### src/rtl/song_sequencer.sv
// song_sequencer: auto-play stage in front of the buzzer tone generator.
// It walks a song table in an external synchronous ROM one entry at a time. Each
// entry sounds its note for len*UNIT_TICKS-GAP_TICKS ticks and is then silent for
// GAP_TICKS ticks. The sequencer handles start, stop, level pause and end of song.
//
// Ports
//   clk       in   1        system clock
//   rst       in   1        synchronous, active-high reset
//   start     in   1        begin playing song_sel (accepted only in IDLE)
//   stop      in   1        abort playback and return to IDLE
//   pause     in   1        level; freezes playback while high
//   song_sel  in   2        song number, latched when start is accepted
//   rom_addr  out  IDX_W+2  {song, idx} ROM read address
//   rom_data  in   11       ROM word, valid 1 cycle after rom_addr:
//                           [10]=END [9:8]=mode [7:4]=note [3:0]=len (0 means 16)
//   note      out  4        buzzer note; 0 = silence
//   mode      out  2        buzzer octave mode
//   playing   out  1        high from FETCH through the last GAP, PAUSED included
//   done      out  1        one-cycle pulse on natural end of song
//   pos       out  IDX_W    index of the entry currently sounding
module song_sequencer #(
    parameter int TICK_DIV   = 100_000,
    parameter int UNIT_TICKS = 125,
    parameter int GAP_TICKS  = 20,
    parameter int IDX_W      = 6
) (
    input  logic             clk,
    input  logic             rst,
    input  logic             start,
    input  logic             stop,
    input  logic             pause,
    input  logic [1:0]       song_sel,
    output logic [IDX_W+1:0] rom_addr,
    input  logic [10:0]      rom_data,
    output logic [3:0]       note,
    output logic [1:0]       mode,
    output logic             playing,
    output logic             done,
    output logic [IDX_W-1:0] pos
);

    localparam int TICK_W = (TICK_DIV > 1) ? $clog2(TICK_DIV) : 1;
    localparam int ENT_W  = $clog2(16 * UNIT_TICKS + 1);

    typedef enum logic [2:0] {
        ST_IDLE,
        ST_FETCH,
        ST_LOAD,
        ST_SOUND,
        ST_GAP,
        ST_PAUSED,
        ST_DONE
    } state_t;

    state_t            r_state;
    state_t            w_next;
    state_t            r_saved;
    logic [1:0]        r_song_q;
    logic [IDX_W-1:0]  r_idx;
    logic [IDX_W-1:0]  r_pos;
    logic [3:0]        r_note;
    logic [1:0]        r_mode;
    logic [TICK_W-1:0] r_tick;
    logic [ENT_W-1:0]  r_ent;
    logic [ENT_W-1:0]  r_snd_last;
    logic [ENT_W-1:0]  r_ent_last;

    logic              w_end_flag;
    logic [4:0]        w_len_units;
    logic [ENT_W-1:0]  w_total;
    logic              w_tick;
    logic              w_snd_end;
    logic              w_gap_end;

    assign w_end_flag  = rom_data[10];
    assign w_len_units = (rom_data[3:0] == 4'd0) ? 5'd16 : {1'b0, rom_data[3:0]};
    assign w_total     = ENT_W'(w_len_units) * ENT_W'(UNIT_TICKS);
    assign w_tick      = (r_tick == TICK_W'(TICK_DIV - 1));

    // The entry counter runs across the whole entry: sound ends at r_snd_last and
    // the gap ends at r_ent_last, so the gap needs no counter of its own.
    assign w_snd_end   = (r_state == ST_SOUND) && w_tick && (r_ent == r_snd_last);
    assign w_gap_end   = (r_state == ST_GAP) && w_tick && (r_ent == r_ent_last);

    assign rom_addr = {r_song_q, r_idx};
    assign mode     = r_mode;
    assign pos      = r_pos;

    always_ff @(posedge clk) begin
        if (rst) begin
            r_state <= ST_IDLE;
        end else begin
            r_state <= w_next;
        end
    end

    always_comb begin
        w_next  = r_state;
        note    = '0;
        playing = 1'b0;
        done    = 1'b0;
        case (r_state)
            ST_IDLE: begin
                if (start) w_next = ST_FETCH;
            end
            ST_FETCH: begin
                playing = 1'b1;
                w_next  = ST_LOAD;
            end
            ST_LOAD: begin
                playing = 1'b1;
                if (w_end_flag)  w_next = ST_DONE;
                else if (pause)  w_next = ST_PAUSED;
                else             w_next = ST_SOUND;
            end
            ST_SOUND: begin
                playing = 1'b1;
                note    = r_note;
                if (pause)           w_next = ST_PAUSED;
                else if (w_snd_end)  w_next = ST_GAP;
            end
            ST_GAP: begin
                playing = 1'b1;
                // Finishing the entry takes priority; a held pause is seen at the next SOUND.
                if (w_gap_end)   w_next = (r_idx == '1) ? ST_DONE : ST_FETCH;
                else if (pause)  w_next = ST_PAUSED;
            end
            ST_PAUSED: begin
                playing = 1'b1;
                if (!pause) w_next = r_saved;
            end
            ST_DONE: begin
                done   = 1'b1;
                w_next = ST_IDLE;
            end
            default: w_next = ST_IDLE;
        endcase
        // stop overrides everything, including a start presented in IDLE
        if (stop) w_next = ST_IDLE;
    end

    always_ff @(posedge clk) begin
        if (rst) begin
            r_saved    <= ST_SOUND;
            r_song_q   <= '0;
            r_idx      <= '0;
            r_pos      <= '0;
            r_note     <= '0;
            r_mode     <= '0;
            r_tick     <= '0;
            r_ent      <= '0;
            r_snd_last <= '0;
            r_ent_last <= '0;
        end else begin
            case (r_state)
                ST_IDLE: begin
                    if (w_next == ST_FETCH) begin
                        r_song_q <= song_sel;
                        r_idx    <= '0;
                        r_tick   <= '0;
                        r_ent    <= '0;
                    end
                end
                ST_LOAD: begin
                    r_tick <= '0;
                    r_ent  <= '0;
                    if (!w_end_flag) begin
                        r_mode     <= rom_data[9:8];
                        r_note     <= rom_data[7:4];
                        r_pos      <= r_idx;
                        r_snd_last <= w_total - ENT_W'(GAP_TICKS + 1);
                        r_ent_last <= w_total - ENT_W'(1);
                    end
                end
                ST_SOUND, ST_GAP: begin
                    if (w_tick) begin
                        r_tick <= '0;
                        r_ent  <= r_ent + ENT_W'(1);
                    end else begin
                        r_tick <= r_tick + TICK_W'(1);
                    end
                    if (w_next == ST_FETCH) r_idx <= r_idx + IDX_W'(1);
                end
                default: ;
            endcase
            // The cycle that samples pause still counts, so if it was the last sound
            // tick the resume point is already the gap.
            if (w_next == ST_PAUSED && r_state != ST_PAUSED) begin
                r_saved <= (r_state == ST_GAP || w_snd_end) ? ST_GAP : ST_SOUND;
            end
        end
    end

endmodule

### config.mk
export PLATFORM = ihp-sg13g2
export DESIGN_NAME = song_sequencer
export DESIGN_NICKNAME = d
export VERILOG_FILES = /design/src/rtl/song_sequencer.sv
export SDC_FILE = /design/constraint.sdc
export NUM_CORES = 1
export LEC_CHECK = 0
export BUFFER_PORTS_ARGS = -buffer_cell sg13g2_buf_2
export CORE_UTILIZATION = 45
export DETAILED_ROUTE_END_ITERATION = 8
export SLEW_MARGIN = 40
export SYNTH_ARGS = -nofsm -noshare
export SYNTH_HDL_FRONTEND = slang
export SYNTH_SLANG_ARGS = --single-unit
### constraint.sdc
create_clock -name clk -period 3 [get_ports clk]
set_input_delay 0.15 -clock clk [delete_from_list [all_inputs] [get_ports clk]]
set_output_delay 0.15 -clock clk [all_outputs]
set_load 0.02 [all_outputs]
==> Word-level counts from Yosys, hierarchy flattened <==
Index checks and enable logic that the tools add are counted.
{ "word_totals": {"register_bits": 76, "latch_bits": 0, "ramBits": 0, "romBits": 0, "inputBits": 18, "out_inout_bits": 22, "elab_cells": 76, "memories": 0} }
{ "classes": {"n_addsub": 5, "multipliers": 1, "div_mod_pow": 0, "order_cmp": 0, "eq_ne": 16, "shift": 0, "n_mux": 25, "bitwise": 1, "reduce_logical": 17} }
{ "op_table": {"columns": ["cell", "count"], "rows": [
  ["case mux 17 bit (3 select lines)", 1],
  ["2-to-1 mux 17 bit", 2],
  ["2-to-1 mux 3 bit", 11],
  ["case mux 11 bit (3 select lines)", 1],
  ["equality test 11 bit", 2],
  ["2-to-1 mux 11 bit", 2],
  ["case mux 3 bit (6 select lines)", 1],
  ["adder 17 x 1 -> 17 bit (second input constant)", 1],
  ["equality test 17 bit (second input constant)", 1],
  ["equality test 3 bit (second input constant)", 4],
  ["2-to-1 mux 6 bit", 2],
  ["case mux 6 bit (2 select lines)", 1],
  ["adder 11 x 1 -> 11 bit (second input constant)", 1],
  ["multiplier 5 x 7 -> 11 bit (second input constant)", 1],
  ["subtractor 11 x 1 -> 11 bit (second input constant)", 1],
  ["subtractor 11 x 5 -> 11 bit (second input constant)", 1],
  ["adder 6 x 1 -> 6 bit (second input constant)", 1],
  ["equality test 3 x 1 -> 1 bit (second input constant)", 2],
  ["equality test 3 x 2 -> 1 bit (second input constant)", 2],
  ["equality test 6 bit (second input constant)", 1],
  ["inequality test 2 bit (second input constant)", 3],
  ["AND reduction 2 bit", 3],
  ["AND reduction 3 bit", 2],
  ["logical AND 1 bit", 5],
  ["12 further kinds", 13]
]} }

==> Logic depth before layout (Yosys ltp) <==
Gate-level depths: netlist (run 1).
{ "depth": {"depth_word": 10, "ltp_mapped": 13, "depth_no_buf": 8} }

==> Worst setup path after synthesis (run 1) <==
OpenSTA, ideal clock, no wires.
{ "synth_timing": {"kind": "reg-to-reg", "startpoint": "reg r_tick[0]", "endpoint": "reg r_ent[1]", "setup_ns": 0.138, "arrival_ns": 1.625, "required_time_ns": 2.862, "slack_ns": 1.237, "path_stages_with_launch": 14, "n_path_buf": 5, "synth_period_minus_slack_ns": 1.763, "path_cell_list": "dfrbpq_1 > and3_1 > buf_8 > and4_2 > and3_1 > buf_8 > nand3b_1 > a221oi_1 > buf_2 > o21ai_1 > and2_1 > buf_8 > buf_16 > a221oi_1"} }
{ "synth_via": {"elab_chain_len": 10, "elab_cells_between_ends": 14, "classes_between": "4 x eq/ne; 5 x mux; 5 x reduce/logical"} }
{ "synth_rtl": {"columns": ["element", "line_no", "rtl"], "rows": [
  ["start, declared", "63", "logic [TICK_W-1:0] r_tick;"],
  ["start signal, assigned", "180", "r_tick <= r_tick + TICK_W'(1);"],
  ["equality test 17 bit (*)", "78", "assign w_tick = (r_tick == TICK_W'(TICK_DIV - 1));"],
  ["logical AND 1 bit (2 in a row)", "82", "assign w_snd_end = (r_state == ST_SOUND) && w_tick && (r_ent == r_snd_last);"],
  ["2-to-1 mux 3 bit", "120", "else if (w_snd_end) w_next = ST_GAP;"],
  ["2-to-1 mux 3 bit", "119", "if (pause) w_next = ST_PAUSED;"],
  ["case mux 3 bit (6 select lines)", "102", "case (r_state)"],
  ["2-to-1 mux 3 bit", "139", "if (stop) w_next = ST_IDLE;"],
  ["equality test 3 x 1 -> 1 bit", "157", "if (w_next == ST_FETCH) begin"],
  ["inequality test 2 bit (no source line)", null, null],
  ["AND reduction 3 bit (no source line) (*)", null, null],
  ["end signal, assigned", "178", "r_ent <= r_ent + ENT_W'(1);"],
  ["end, declared", "64", "logic [ENT_W-1:0] r_ent;"]
]} }
Mark *: on every way between the ends. The rest lies on a longest branch, timed or not.
A chain may end at the register's enable or synchronous reset.

==> Worst setup path in the final report (run 1) <==
{ "layout_timing": {"startpoint": "reg r_tick[0]", "endpoint": "reg r_tick[15]"} }
{ "layout_via": {"elab_chain_len": 10, "elab_cells_between_ends": 16, "classes_between": "1 x add/sub; 3 x eq/ne; 7 x mux; 5 x reduce/logical"} }
{ "layout_rtl": {"columns": ["element", "line_no"], "rows": [
  ["equality test 17 bit", "78"],
  ["logical AND 1 bit (2 in a row)", "82"],
  ["2-to-1 mux 3 bit", "120"],
  ["2-to-1 mux 3 bit", "119"],
  ["case mux 3 bit (6 select lines)", "102"],
  ["2-to-1 mux 3 bit", "139"],
  ["equality test 3 x 1 -> 1 bit", "157"],
  ["inequality test 2 bit (no source line)", null],
  ["AND reduction 2 bit (no source line)", null]
]} }
Parallel ways exist; a longest one is shown, timed or not.

==> results.sh, run 1 <==
export IMPL_slowest_delay_ps=320
export IMPL_leakage_nw=528
export IMPL_remaining_drc_errors=0
export IMPL_htreeDepth=4
export IMPL_clk_path_buf_depth=2
export IMPL_antenna_found_initial=0
export IMPL_use_metal3_pct=11.2
export IMPL_groute_layer_metal2_usage_pct=20.7
export IMPL_status="complete, but fails checks"
export IMPL_die_area_mm2=0.0279
export IMPL_power_density_mw_per_mm2=227
export IMPL_vias=3937
export IMPL_fin_util_pct=52.7
export IMPL_grt_use_metal4_pct=0
export IMPL_cts_setup_buffers=0
export IMPL_numCtsBuffers=17
export IMPL_ys_flop_type="dfrbpq_1"
export IMPL_violations="fanout limit"
export IMPL_worst_pin_slew_ps=544
export IMPL_antennaDiodeCount=0
export IMPL_ant_nets=0
export IMPL_chipWidth_um=167
export IMPL_core_area_mm2=0.0169
export IMPL_path_buf_inv=2
export IMPL_root_buffer="buf_4"
export IMPL_synth_top_area_share_pct=41.9
export IMPL_dp_hpwl_um=11700
export IMPL_wirelength_um=15300
export IMPL_hp_class="in2reg"
export IMPL_clkTransAtPathRegs_ps=30
export IMPL_worstHoldPathCells=2
export IMPL_gp_congestion=0.493
export IMPL_holdBufCountCts=6
export IMPL_finalCriticalPeriod_ps=2230
export IMPL_cp_depth=10
export IMPL_nWellTaps=0
export IMPL_finalSetupTns_ps=0
export IMPL_rows=34
export IMPL_track_usage_pct=7.70
export IMPL_grt_first_pass_wirelength_um=24800
export IMPL_syn_area_per_cell_um2=14.6
export IMPL_hold_viol=0
export IMPL_drtIter0Drc=251
export IMPL_maxCapViolCount=0
export IMPL_post_cts_resized=0
export IMPL_crit_path_start_kind="register"
export IMPL_worstSetupEndpointType="register"
export IMPL_grt_busiest_layer="Metal2"
export IMPL_slew_viol_final=0
export IMPL_nets=674
export IMPL_syn2layout_area_growth_pct=13.7
export IMPL_grt_pass1_vias=3931
export IMPL_dr_pass1_iters=5
export IMPL_overflow=0
export IMPL_synth_cell_type_count=39
export IMPL_finalCritPeriodShare_pct=74.2
export IMPL_vdd_drop_max_mv=25.5
export IMPL_crit_family="simple AND/OR/NAND/NOR gates"
export IMPL_reg2reg_depth=10
export IMPL_grt_max_degree=17
export IMPL_synth_seq_area_share_pct=41.9
export IMPL_worstPathRequired_ps=3190
export IMPL_maxSlewHeadroom_pct=78.3
export IMPL_port_buffers=39
export IMPL_clock_latency_ps=340
export IMPL_drt_wirelength_per_cell_um=22.9
export IMPL_vias_per_cell=5.90
export IMPL_fmax_ghz=0.449
export IMPL_setup_viol=0
export IMPL_crit_slowest_cell="a221oi_1"
export IMPL_cts_tree="built"
export IMPL_netlist_instances=537
export IMPL_num_fill_cells=1015
export IMPL_crit_arrival_ps=2420
export IMPL_synth_area_leaders="dfrbpq_1, a21oi_1, nand2_1"
export IMPL_skew_ps=6.59
export IMPL_cp_max_fo=8
export IMPL_rsz0062_at_grt="no"
export IMPL_ioPinCount=40
export IMPL_final_cell_mix="dfrbpq_1, tiehi, a21oi_1, nand2_1"
export IMPL_cp_cell_sequence="and3_1, and4_2, and3_1, nand3b_1, a221oi_1, o21ai_1, and2_1, buf_1, buf_1, a221oi_1"
export IMPL_worstSetupPathType="reg2reg"
export IMPL_die_h_um=167
export IMPL_drive_gt1_share_pct=10.0
export IMPL_clock_sink_count=67
export IMPL_syn_area_mm2=0.00783
export IMPL_drv_fanout=1
export IMPL_initial_core_util_pct=46.3
export IMPL_ys_seq_elements=67
export IMPL_yosysWarnings=1
export IMPL_yosysTopAreaCell="dfrbpq_1"
path summary, 6_finish.rpt:
check                                               end  slack, ps              startpoint
worst min-delay path              r_ent[0]$_SDFFE_PP0P_          9                     rst
worst max-delay path            r_tick[15]$_SDFFE_PP0P_        770  r_tick[0]$_SDFFE_PP0P_
worst max register to register  r_tick[15]$_SDFFE_PP0P_        770  r_tick[0]$_SDFFE_PP0P_
worst min register to register      pos[4]$_SDFFE_PP0P_        300     pos[4]$_SDFFE_PP0P_
per-stage QoR:
step | setup WS, ps | hold slack [ps] | instance area, µm² | instances | power (mW)
floorplan | 1240 | 256 | 8310 | 603 | 1.32
global placement | 880 | 285 | 8340 | 631 | 1.34
detailed placement | 809 | 289 | 8340 | 631 | 1.34
CTS | 787 | 1.27 | 8900 | 667 | 2.04
global route | 576 | 9.00 | 8900 | 667 | 2.09
finish | 773 | 8.91 | 8900 | 667 | 2.02
Yosys cell counts (7+ instances only):
library cell / instances
and2_1: 19
nor2_1: 47
xor2_1: 12
buf_1: 20
and3_1: 7
nand2b_1: 11
inv_1: 33
nand2_1: 61
or2_1: 12
dfrbpq_1: 67
a21oi_1: 64
a22oi_1: 11
buf_8: 10
nand3_1: 20
nand4_1: 7
o21ai_1: 47
nor3_1: 15
a221oi_1: 15
registers in the layout (all words and copies together) (netlist names):
| signal | count |
|---|---|
| mode | 2 |
| pos | 6 |
| r_ent | 11 |
| r_ent_last | 5 |
| r_idx | 6 |
| r_note | 4 |
| r_saved | 2 |
| r_snd_last | 9 |
| r_song_q | 2 |
| r_state | 3 |
| r_tick | 17 |
worst reg2reg max path, stage delays in order (launching register included):
cell and delay, ps:
dfrbpq_1 230, and3_1 180, and4_2 220, and3_1 200, nand3b_1 140, a221oi_1 320
o21ai_1 160, and2_1 150, buf_1 130, buf_1 170, a221oi_1 180
layer usage:
metal   part of all wire (%)  up-vias  wire length [µm]
Metal5                  0.16        -                25
Metal4                   3.6        2               547
Metal1                     -     2083                 -
Metal2                    55     1747              8450
Metal3                    41      105              6290
layout make-up:
| class | instances | area [µm²] | area share, % |
|---|---|---|---|
| Timing Repair Buffer | 75 | 670 | 7.52 |
| Sequential cell | 67 | 3280 | 36.9 |
| Clock inverter | 13 | 70.8 | 0.795 |
| Multi-Input combinational cell | 395 | 3820 | 42.9 |
| Clock buffer | 17 | 392 | 4.40 |
| Tie cell | 67 | 486 | 5.46 |
| Inverter | 33 | 180 | 2.02 |
report_power, final:
part / internal (mW) / switching [mW]
registers: 1.22 / 0.00342
clock network: 0.415 / 0.273
logic: 0.0421 / 0.0733
total: 1.67 / 0.349
logic make-up (layout without fill, tap and decap cells):
family                    count (synthesis)  count (layout)  share of synthesized area (%)
other                                     1              67                         0.0927
muxes                                     3               3                          0.695
DFF                                      67              67                           41.9
AOI/OAI and AO/OA                       139             139                           17.5
xor gates and xnor gates                 18              18                           3.34
and+or+nand+nor                         235             235                           27.3
buffers and inverters                    74             138                           9.18
Power figures use the tool's default switching activity.
==> run 2, diff against run 1 <==
--- a/config.mk
+++ b/config.mk
@@ -5,6 +5,7 @@
 export SDC_FILE = /design/constraint.sdc
 export NUM_CORES = 1
 export LEC_CHECK = 0
+export ABC_AREA = 1
 export BUFFER_PORTS_ARGS = -buffer_cell sg13g2_buf_2
 export CORE_UTILIZATION = 45
 export DETAILED_ROUTE_END_ITERATION = 8
==> constraint.sdc (replaced) <==
create_clock -name clk -period 2.3 [get_ports clk]
set_input_delay 0.115 -clock clk [delete_from_list [all_inputs] [get_ports clk]]
set_output_delay 0.115 -clock clk [all_outputs]
set_load 0.02 [all_outputs]
==> run 2 against run 1 <==
Sequential share of layout area down 0.32 points. First-iteration DRC count down 15%. Global-route usage barely moved. Clock power rose by 28%. Non-clock buffer count grew 15. The run still ends with fanout limit unresolved. Power up 36%. Largest cell class unchanged. Synthesized cell count grew 5.4%. Combinational power up 97%.
==> results.sh, run 2 <==
export IMPL_synth_compound_area_share_pct=14.0
export IMPL_synth_comb_area_leader="simple AND/OR/NAND/NOR gates"
export IMPL_syn_area_per_cell_um2=13.1
export IMPL_clk_path_buf_depth=2
export IMPL_grt_pass1_vias=3945
export IMPL_port_buffers=39
export IMPL_fmax_ghz=0.481
export IMPL_synth_most_common_cell="nand2_1"
export IMPL_synthMuxAreaShare_pct=0
export IMPL_p_int_mw=2.25
export IMPL_skew_ps=4.14
export IMPL_overflow=0
export IMPL_syn_area_mm2=0.00743
export IMPL_setup_viol=0
export IMPL_finalCritPeriodShare_pct=90.4
export IMPL_synth_xor_area_share_pct=4.69
export IMPL_ant_nets=0
export IMPL_num_fill_cells=912
export IMPL_drive_gt1_share_pct=9.35
export IMPL_top_regs="r_tick x17, r_ent x11, r_snd_last x9"
export IMPL_yosysWarnings=1
export IMPL_seq_area_mm2=0.00328
export IMPL_drtIter0Drc=213
export IMPL_mostFrequentLayoutCell="nand2_1"
export IMPL_final_cell_mix="nand2_1, inv_1, a21oi_1, dfrbpq_1, tiehi"
export IMPL_clock_power_share_pct=32.0
export IMPL_hold_viol=0
export IMPL_maxSlewHeadroom_pct=89.9
export IMPL_finalCriticalPeriod_ps=2080
export IMPL_final_cell_area_mm2=0.00898
export IMPL_vias_per_cell=5.32
export IMPL_leakage_nw=477
export IMPL_vias=3865
export IMPL_status="complete, but fails checks"
export IMPL_synth_simple_area_share_pct=28.1
export IMPL_remaining_drc_errors=0
export IMPL_synth_seq_area_share_pct=44.2
export IMPL_nets=734
export IMPL_cp_max_fo=8
export IMPL_wirelength_um=14100
export IMPL_chipWidth_um=163
export IMPL_ioPinCount=40
export IMPL_worstPathRequired_ps=2500
export IMPL_vdd_drop_max_mv=5.06
export IMPL_netlist_instances=566
export IMPL_worst_pin_slew_ps=253
export IMPL_synth_top_area_share_pct=44.2
export IMPL_seqPwrFrac_pct=59.6
export IMPL_violations="fanout limit"
export IMPL_antennaDiodeCount=0
export IMPL_dr_pass1_iters=4
export IMPL_htreeDepth=4
export IMPL_p_comb_share_pct=8.3
export IMPL_swShare_pct=17.9
export IMPL_drv_fanout=1
export IMPL_cts_tree="built"
export IMPL_track_usage_pct=7.72
export IMPL_power_density_mw_per_mm2=306
export IMPL_ys_seq_elements=67
export IMPL_worstSetupPathType="reg2reg"
export IMPL_clock_latency_ps=330
export IMPL_synth_top_cells_by_count="nand2_1, inv_1, a21oi_1"
export IMPL_dp_hpwl_um=11000
export IMPL_power_mw=2.75
export IMPL_grt_first_pass_wirelength_um=23800
export IMPL_initial_core_util_pct=46.5
export IMPL_placed_cell_area_mm2=0.00827
export IMPL_largest_reg_flops=17
export IMPL_whs_ps=80.3
export IMPL_synth_area_leaders="dfrbpq_1, nand2_1, a21oi_1"
export IMPL_clkTransAtPathRegs_ps=30
export IMPL_die_area_mm2=0.0267
export IMPL_crit_arrival_ps=2280
export IMPL_root_buffer="buf_4"
export IMPL_clock_sink_count=67
export IMPL_slew_viol_final=0
export IMPL_maxCapViolCount=0
export IMPL_antenna_found_initial=0
export IMPL_fin_util_pct=56.2
export IMPL_nWellTaps=0
export IMPL_hp_class="in2reg"
export IMPL_synth_cell_type_count=26
export IMPL_numCtsBuffers=17
export IMPL_drt_wirelength_per_cell_um=19.4
export IMPL_worstSetupEndpointType="register"
export IMPL_finalSetupTns_ps=0
export IMPL_multiInputGateArea_mm2=0.00348
export IMPL_crit_path_start_kind="register"
export IMPL_grt_max_degree=17
export IMPL_netSwitchingPower_mw=0.492
export IMPL_yosysTopAreaCell="dfrbpq_1"
export IMPL_syn2layout_area_growth_pct=20.9
export IMPL_die_h_um=163
export IMPL_rows=33
export IMPL_ys_flop_type="dfrbpq_1"
export IMPL_gp_congestion=0.451
export IMPL_regMostFlops="r_tick"
export IMPL_core_area_mm2=0.0160
-- run 2: cell count changes in the layout (fill, tap and decap cells not counted), moves of 7 or more --
cell,previous run,this run
inv_1,46,91
nand2_1,61,102
nand3_1,20,51
and2_1,19,0
a221oi_1,15,1
nor2b_1,6,18
or2_1,12,1
a22oi_1,11,2
xnor2_1,6,15
buf_1,30,37
nor2_1,47,54
o21ai_1,47,40
-- run 2: routing by layer --
metal	vias up	share of wire [%]	wire length (µm)	GRT usage, %
Metal2	1678	54	7640	19.9
Metal5	-	0.043	6	0
Metal4	2	2.5	352	0.0342
Metal1	2113	-	-	-
Metal3	72	43	6090	11.8
-- run 2: repair_timing --
item / 4_1_cts / 5_1_grt
setup buffers: 0 / 4
endpoints found under the hold margin: 13 / 0
endpoints found under the setup margin: 0 / 16
hold buffers: 12 / 0
resized for setup: 0 / 3
-- run 2: worst paths after layout --
kind,startpoint,endpoint,slack (ps),cells after the start
max,r_state[2]$_SDFF_PP0_,r_tick[11]$_SDFFE_PP0P_,220,18
min,pause,r_state[1]$_SDFF_PP0_,80,4
max reg2reg,r_state[2]$_SDFF_PP0_,r_tick[11]$_SDFFE_PP0P_,220,18
min reg2reg,r_song_q[0]$_SDFFE_PP0P_,r_song_q[0]$_SDFFE_PP0P_,290,2
-- run 2: critical path, stage by stage, from the launching register on --
cell	delay (ps)
dfrbpq_1	220
inv_1	100
nand3_1	100
buf_4	100
nor2_1	60
nand2_1	60
nor2_1	120
nand3_1	170
buf_1	110
nand2_1	30
nand2_1	70
nand2_1	50
nor2_1	70
nand3_1	80
buf_1	150
buf_1	150
buf_4	150
nand3_1	70
a21oi_1	90
-- run 2: area by class of cell --
| type | count | share of cell area (%) |
|---|---|---|
| clock buffer | 17 | 4.36 |
| clock inverter | 13 | 0.788 |
| inverter | 78 | 4.73 |
| multi-input combinational | 395 | 38.7 |
| sequential | 67 | 36.6 |
| tie | 67 | 5.42 |
| timing repair buffer | 90 | 9.44 |
-- run 2: metrics by stage --
step / cells / setup slack [ps]
finish: 727 / 222
CTS: 723 / 81.7
global route: 727 / -41.4
floorplan: 632 / 600
global placement: 681 / 138
detailed placement: 681 / 99.4
-- run 2: logic make-up (layout without fill, tap and decap cells) --
logic type / after synthesis / after routing
buffers and inverters: 103 / 198
DFF: 67 / 67
AOI/OAI and AO/OA: 113 / 113
other: 1 / 67
xor gates and xnor gates: 24 / 24
and+or+nand+nor: 258 / 258
-- run 2: power by group through the flow --
stage / combinational (mW) / clock, mW / sequential [mW]
floorplan: 0.165 / 0 / 1.65
global placement: 0.211 / 0 / 1.65
detailed placement: 0.213 / 0 / 1.65
CTS: 0.227 / 0.901 / 1.64
global route: 0.260 / 0.958 / 1.64
finish: 0.229 / 0.879 / 1.64
==> run 3, diff against run 2 <==
--- a/config.mk
+++ b/config.mk
@@ -9,6 +9,7 @@
 export BUFFER_PORTS_ARGS = -buffer_cell sg13g2_buf_2
 export CORE_UTILIZATION = 45
 export DETAILED_ROUTE_END_ITERATION = 8
+export PLACE_DENSITY = 0.76
 export SLEW_MARGIN = 40
 export SYNTH_ARGS = -nofsm -noshare
 export SYNTH_HDL_FRONTEND = slang
==> run 3 against run 2 <==
The run still ends with fanout limit unresolved. Largest cell class unchanged. First-iteration DRC count down 23%. Sequential power about the same. Design area down 0.63%. Highest routed layer is now Metal4. Sequential share of layout area up 0.23 points. Critical path depth down 3. Clock skew up 2.0 ps. Core utilization down 0.35 points.
==> results.sh, run 3 (synthesized netlist as in run 2, its figures left out) <==
export IMPL_status="complete, but fails checks"
export IMPL_violations="fanout limit"
export IMPL_port_buffers=39
export IMPL_vias_per_cell=5.33
export IMPL_antenna_found_initial=0
export IMPL_nets=730
export IMPL_clkTransAtPathRegs_ps=30
export IMPL_die_h_um=163
export IMPL_worstSetupEndpointType="register"
export IMPL_dr_pass1_iters=4
export IMPL_maxSlewHeadroom_pct=88.2
export IMPL_final_cell_mix="nand2_1, inv_1, a21oi_1, dfrbpq_1, tiehi"
export IMPL_ant_nets=0
export IMPL_largest_reg_flops=17
export IMPL_maxCapViolCount=0
export IMPL_top_regs="r_tick x17, r_ent x11, r_snd_last x9"
export IMPL_r2r_end="r_ent[1]$_SDFFE_PP0P_"
export IMPL_hp_start="stop"
export IMPL_mostFrequentLayoutCell="nand2_1"
export IMPL_nWellTaps=0
export IMPL_dp_hpwl_um=10700
export IMPL_grt_max_degree=17
export IMPL_skew_ps=6.12
export IMPL_overflow=0
export IMPL_syn2layout_area_growth_pct=20.1
export IMPL_vdd_drop_max_mv=3.01
export IMPL_r2r_setup_slack_ps=210
export IMPL_timing_rr_start="r_state[2]$_SDFF_PP0_"
export IMPL_path_common_cell="nand3_1"
export IMPL_holdPathEnd="r_state[1]$_SDFF_PP0_"
export IMPL_remaining_drc_errors=0
export IMPL_slowest_delay_ps=230
export IMPL_ioPinCount=40
export IMPL_crit_arrival_ps=2310
export IMPL_htreeDepth=4
export IMPL_worstSetupPathType="reg2reg"
export IMPL_leakage_nw=480
export IMPL_worstHoldPathCells=4
export IMPL_rows=33
export IMPL_antennaDiodeCount=0
export IMPL_fmax_ghz=0.478
export IMPL_setup_viol=0
export IMPL_crit_slowest_cell="dfrbpq_1"
export IMPL_rsz0062_at_grt="no"
export IMPL_hp_class="in2reg"
export IMPL_post_cts_resized=0
export IMPL_wirelength_um=13400
export IMPL_reg2reg_depth=15
export IMPL_initial_core_util_pct=46.5
export IMPL_chipWidth_um=163
export IMPL_worstPathRequired_ps=2520
export IMPL_worst_pin_slew_ps=297
export IMPL_crit_path_start_kind="register"
export IMPL_cp_max_fo=7
export IMPL_root_buffer="buf_4"
export IMPL_grt_pass1_vias=3896
export IMPL_finalCritPeriodShare_pct=91.0
export IMPL_whs_ps=26.7
export IMPL_die_area_mm2=0.0267
export IMPL_drtIter0Drc=163
export IMPL_hold_viol=0
export IMPL_finalSetupTns_ps=0
export IMPL_power_density_mw_per_mm2=307
export IMPL_gp_congestion=0.488
export IMPL_regMostFlops="r_tick"
export IMPL_vias=3852
export IMPL_clock_latency_ps=330
export IMPL_drv_fanout=1
export IMPL_core_area_mm2=0.0160
export IMPL_finalCriticalPeriod_ps=2090
export IMPL_track_usage_pct=7.13
export IMPL_clock_sink_count=67
export IMPL_drt_wirelength_per_cell_um=18.5
export IMPL_drive_gt1_share_pct=8.99
export IMPL_cts_tree="built"
export IMPL_slew_viol_final=0
export IMPL_cp_cell_sequence="inv_1, nor3_2, nand2_1, nor2_1, nand3_1, o21ai_1, a21oi_1, nor2_1, nand3_1, nand2_2, buf_1, buf_1, nand3_1, nand2_1, nor2b_1"
export IMPL_grt_first_pass_wirelength_um=22200
export IMPL_clk_path_buf_depth=2
export IMPL_numCtsBuffers=17
[run 3: cell count changes in the layout (fill, tap and decap cells not counted), sizes merged]
cell,delta
dlygate4sd3,-1
buf,-3
[run 3: worst max-delay path by stage]
stage	start	endpoint	slack, ps
after floorplan	r_idx[0]$_SDFFE_PP0P_	r_tick[5]$_SDFFE_PP0P_	600
after global placement	r_state[2]$_SDFF_PP0_	r_ent[9]$_SDFFE_PP0P_	350
after detailed placement	r_state[2]$_SDFF_PP0_	r_ent[9]$_SDFFE_PP0P_	220
after CTS	r_state[2]$_SDFF_PP0_	r_ent[9]$_SDFFE_PP0P_	200
after global routing	r_state[2]$_SDFF_PP0_	r_ent[0]$_SDFFE_PP0P_	10
final	r_state[2]$_SDFF_PP0_	r_ent[1]$_SDFFE_PP0P_	210
[run 3: stage by stage]
step                      utilization, %  std cells  setup WS, ps  instance area [µm²]  power [mW]
after floorplan                        -        632           600                 7910        1.81
final                               55.8        723           206                 8920        2.74
after global routing                55.8        723          13.3                 8920        2.85
after global placement              51.6        678           350                 8250        1.86
after CTS                           55.6        719           200                 8890        2.76
after detailed placement            51.6        678           218                 8250        1.86
[run 3: layout make-up]
| type | instances | area [µm²] |
|---|---|---|
| Clock inverter | 13 | 70.8 |
| Timing Repair Buffer | 86 | 795 |
| Inverter | 78 | 425 |
| Sequential cell | 67 | 3280 |
| Tie cell | 67 | 486 |
| Multi-Input combinational cell | 395 | 3470 |
| Clock buffer | 17 | 392 |
| Fill cell | 907 | 7060 |
[run 3: report_power, final]
| part | internal (mW) | switching (mW) | total, mW |
|---|---|---|---|
| combinational | 0.0955 | 0.130 | 0.226 |
| sequential | 1.62 | 0.0203 | 1.64 |
| clock | 0.540 | 0.338 | 0.879 |
| total | 2.25 | 0.489 | 2.74 |
[run 3: per-layer routing]
layer / share of wire, % / wire length [µm] / track usage [%]
Metal5: 0 / 0 / 0
Metal4: 2.6 / 349 / 0
Metal3: 45 / 5960 / 11.4
Metal2: 53 / 7080 / 17.7
[run 3: worst max-delay path, delay by kind of cell, from the launching register on]
| kind | cells | cell delay (ps) |
|---|---|---|
| AOI/OAI and AO/OA | 2 | 240 |
| and+or+nand+nor | 10 | 1070 |
| buffers and inverters | 3 | 430 |
| DFF | 1 | 230 |
[run 3: what timing repair did]
action	4_1_cts	5_1_grt
setup buffers	0	4
hold endpoints to repair	12	0
endpoints found under the setup margin	0	6
hold buffers	11	0
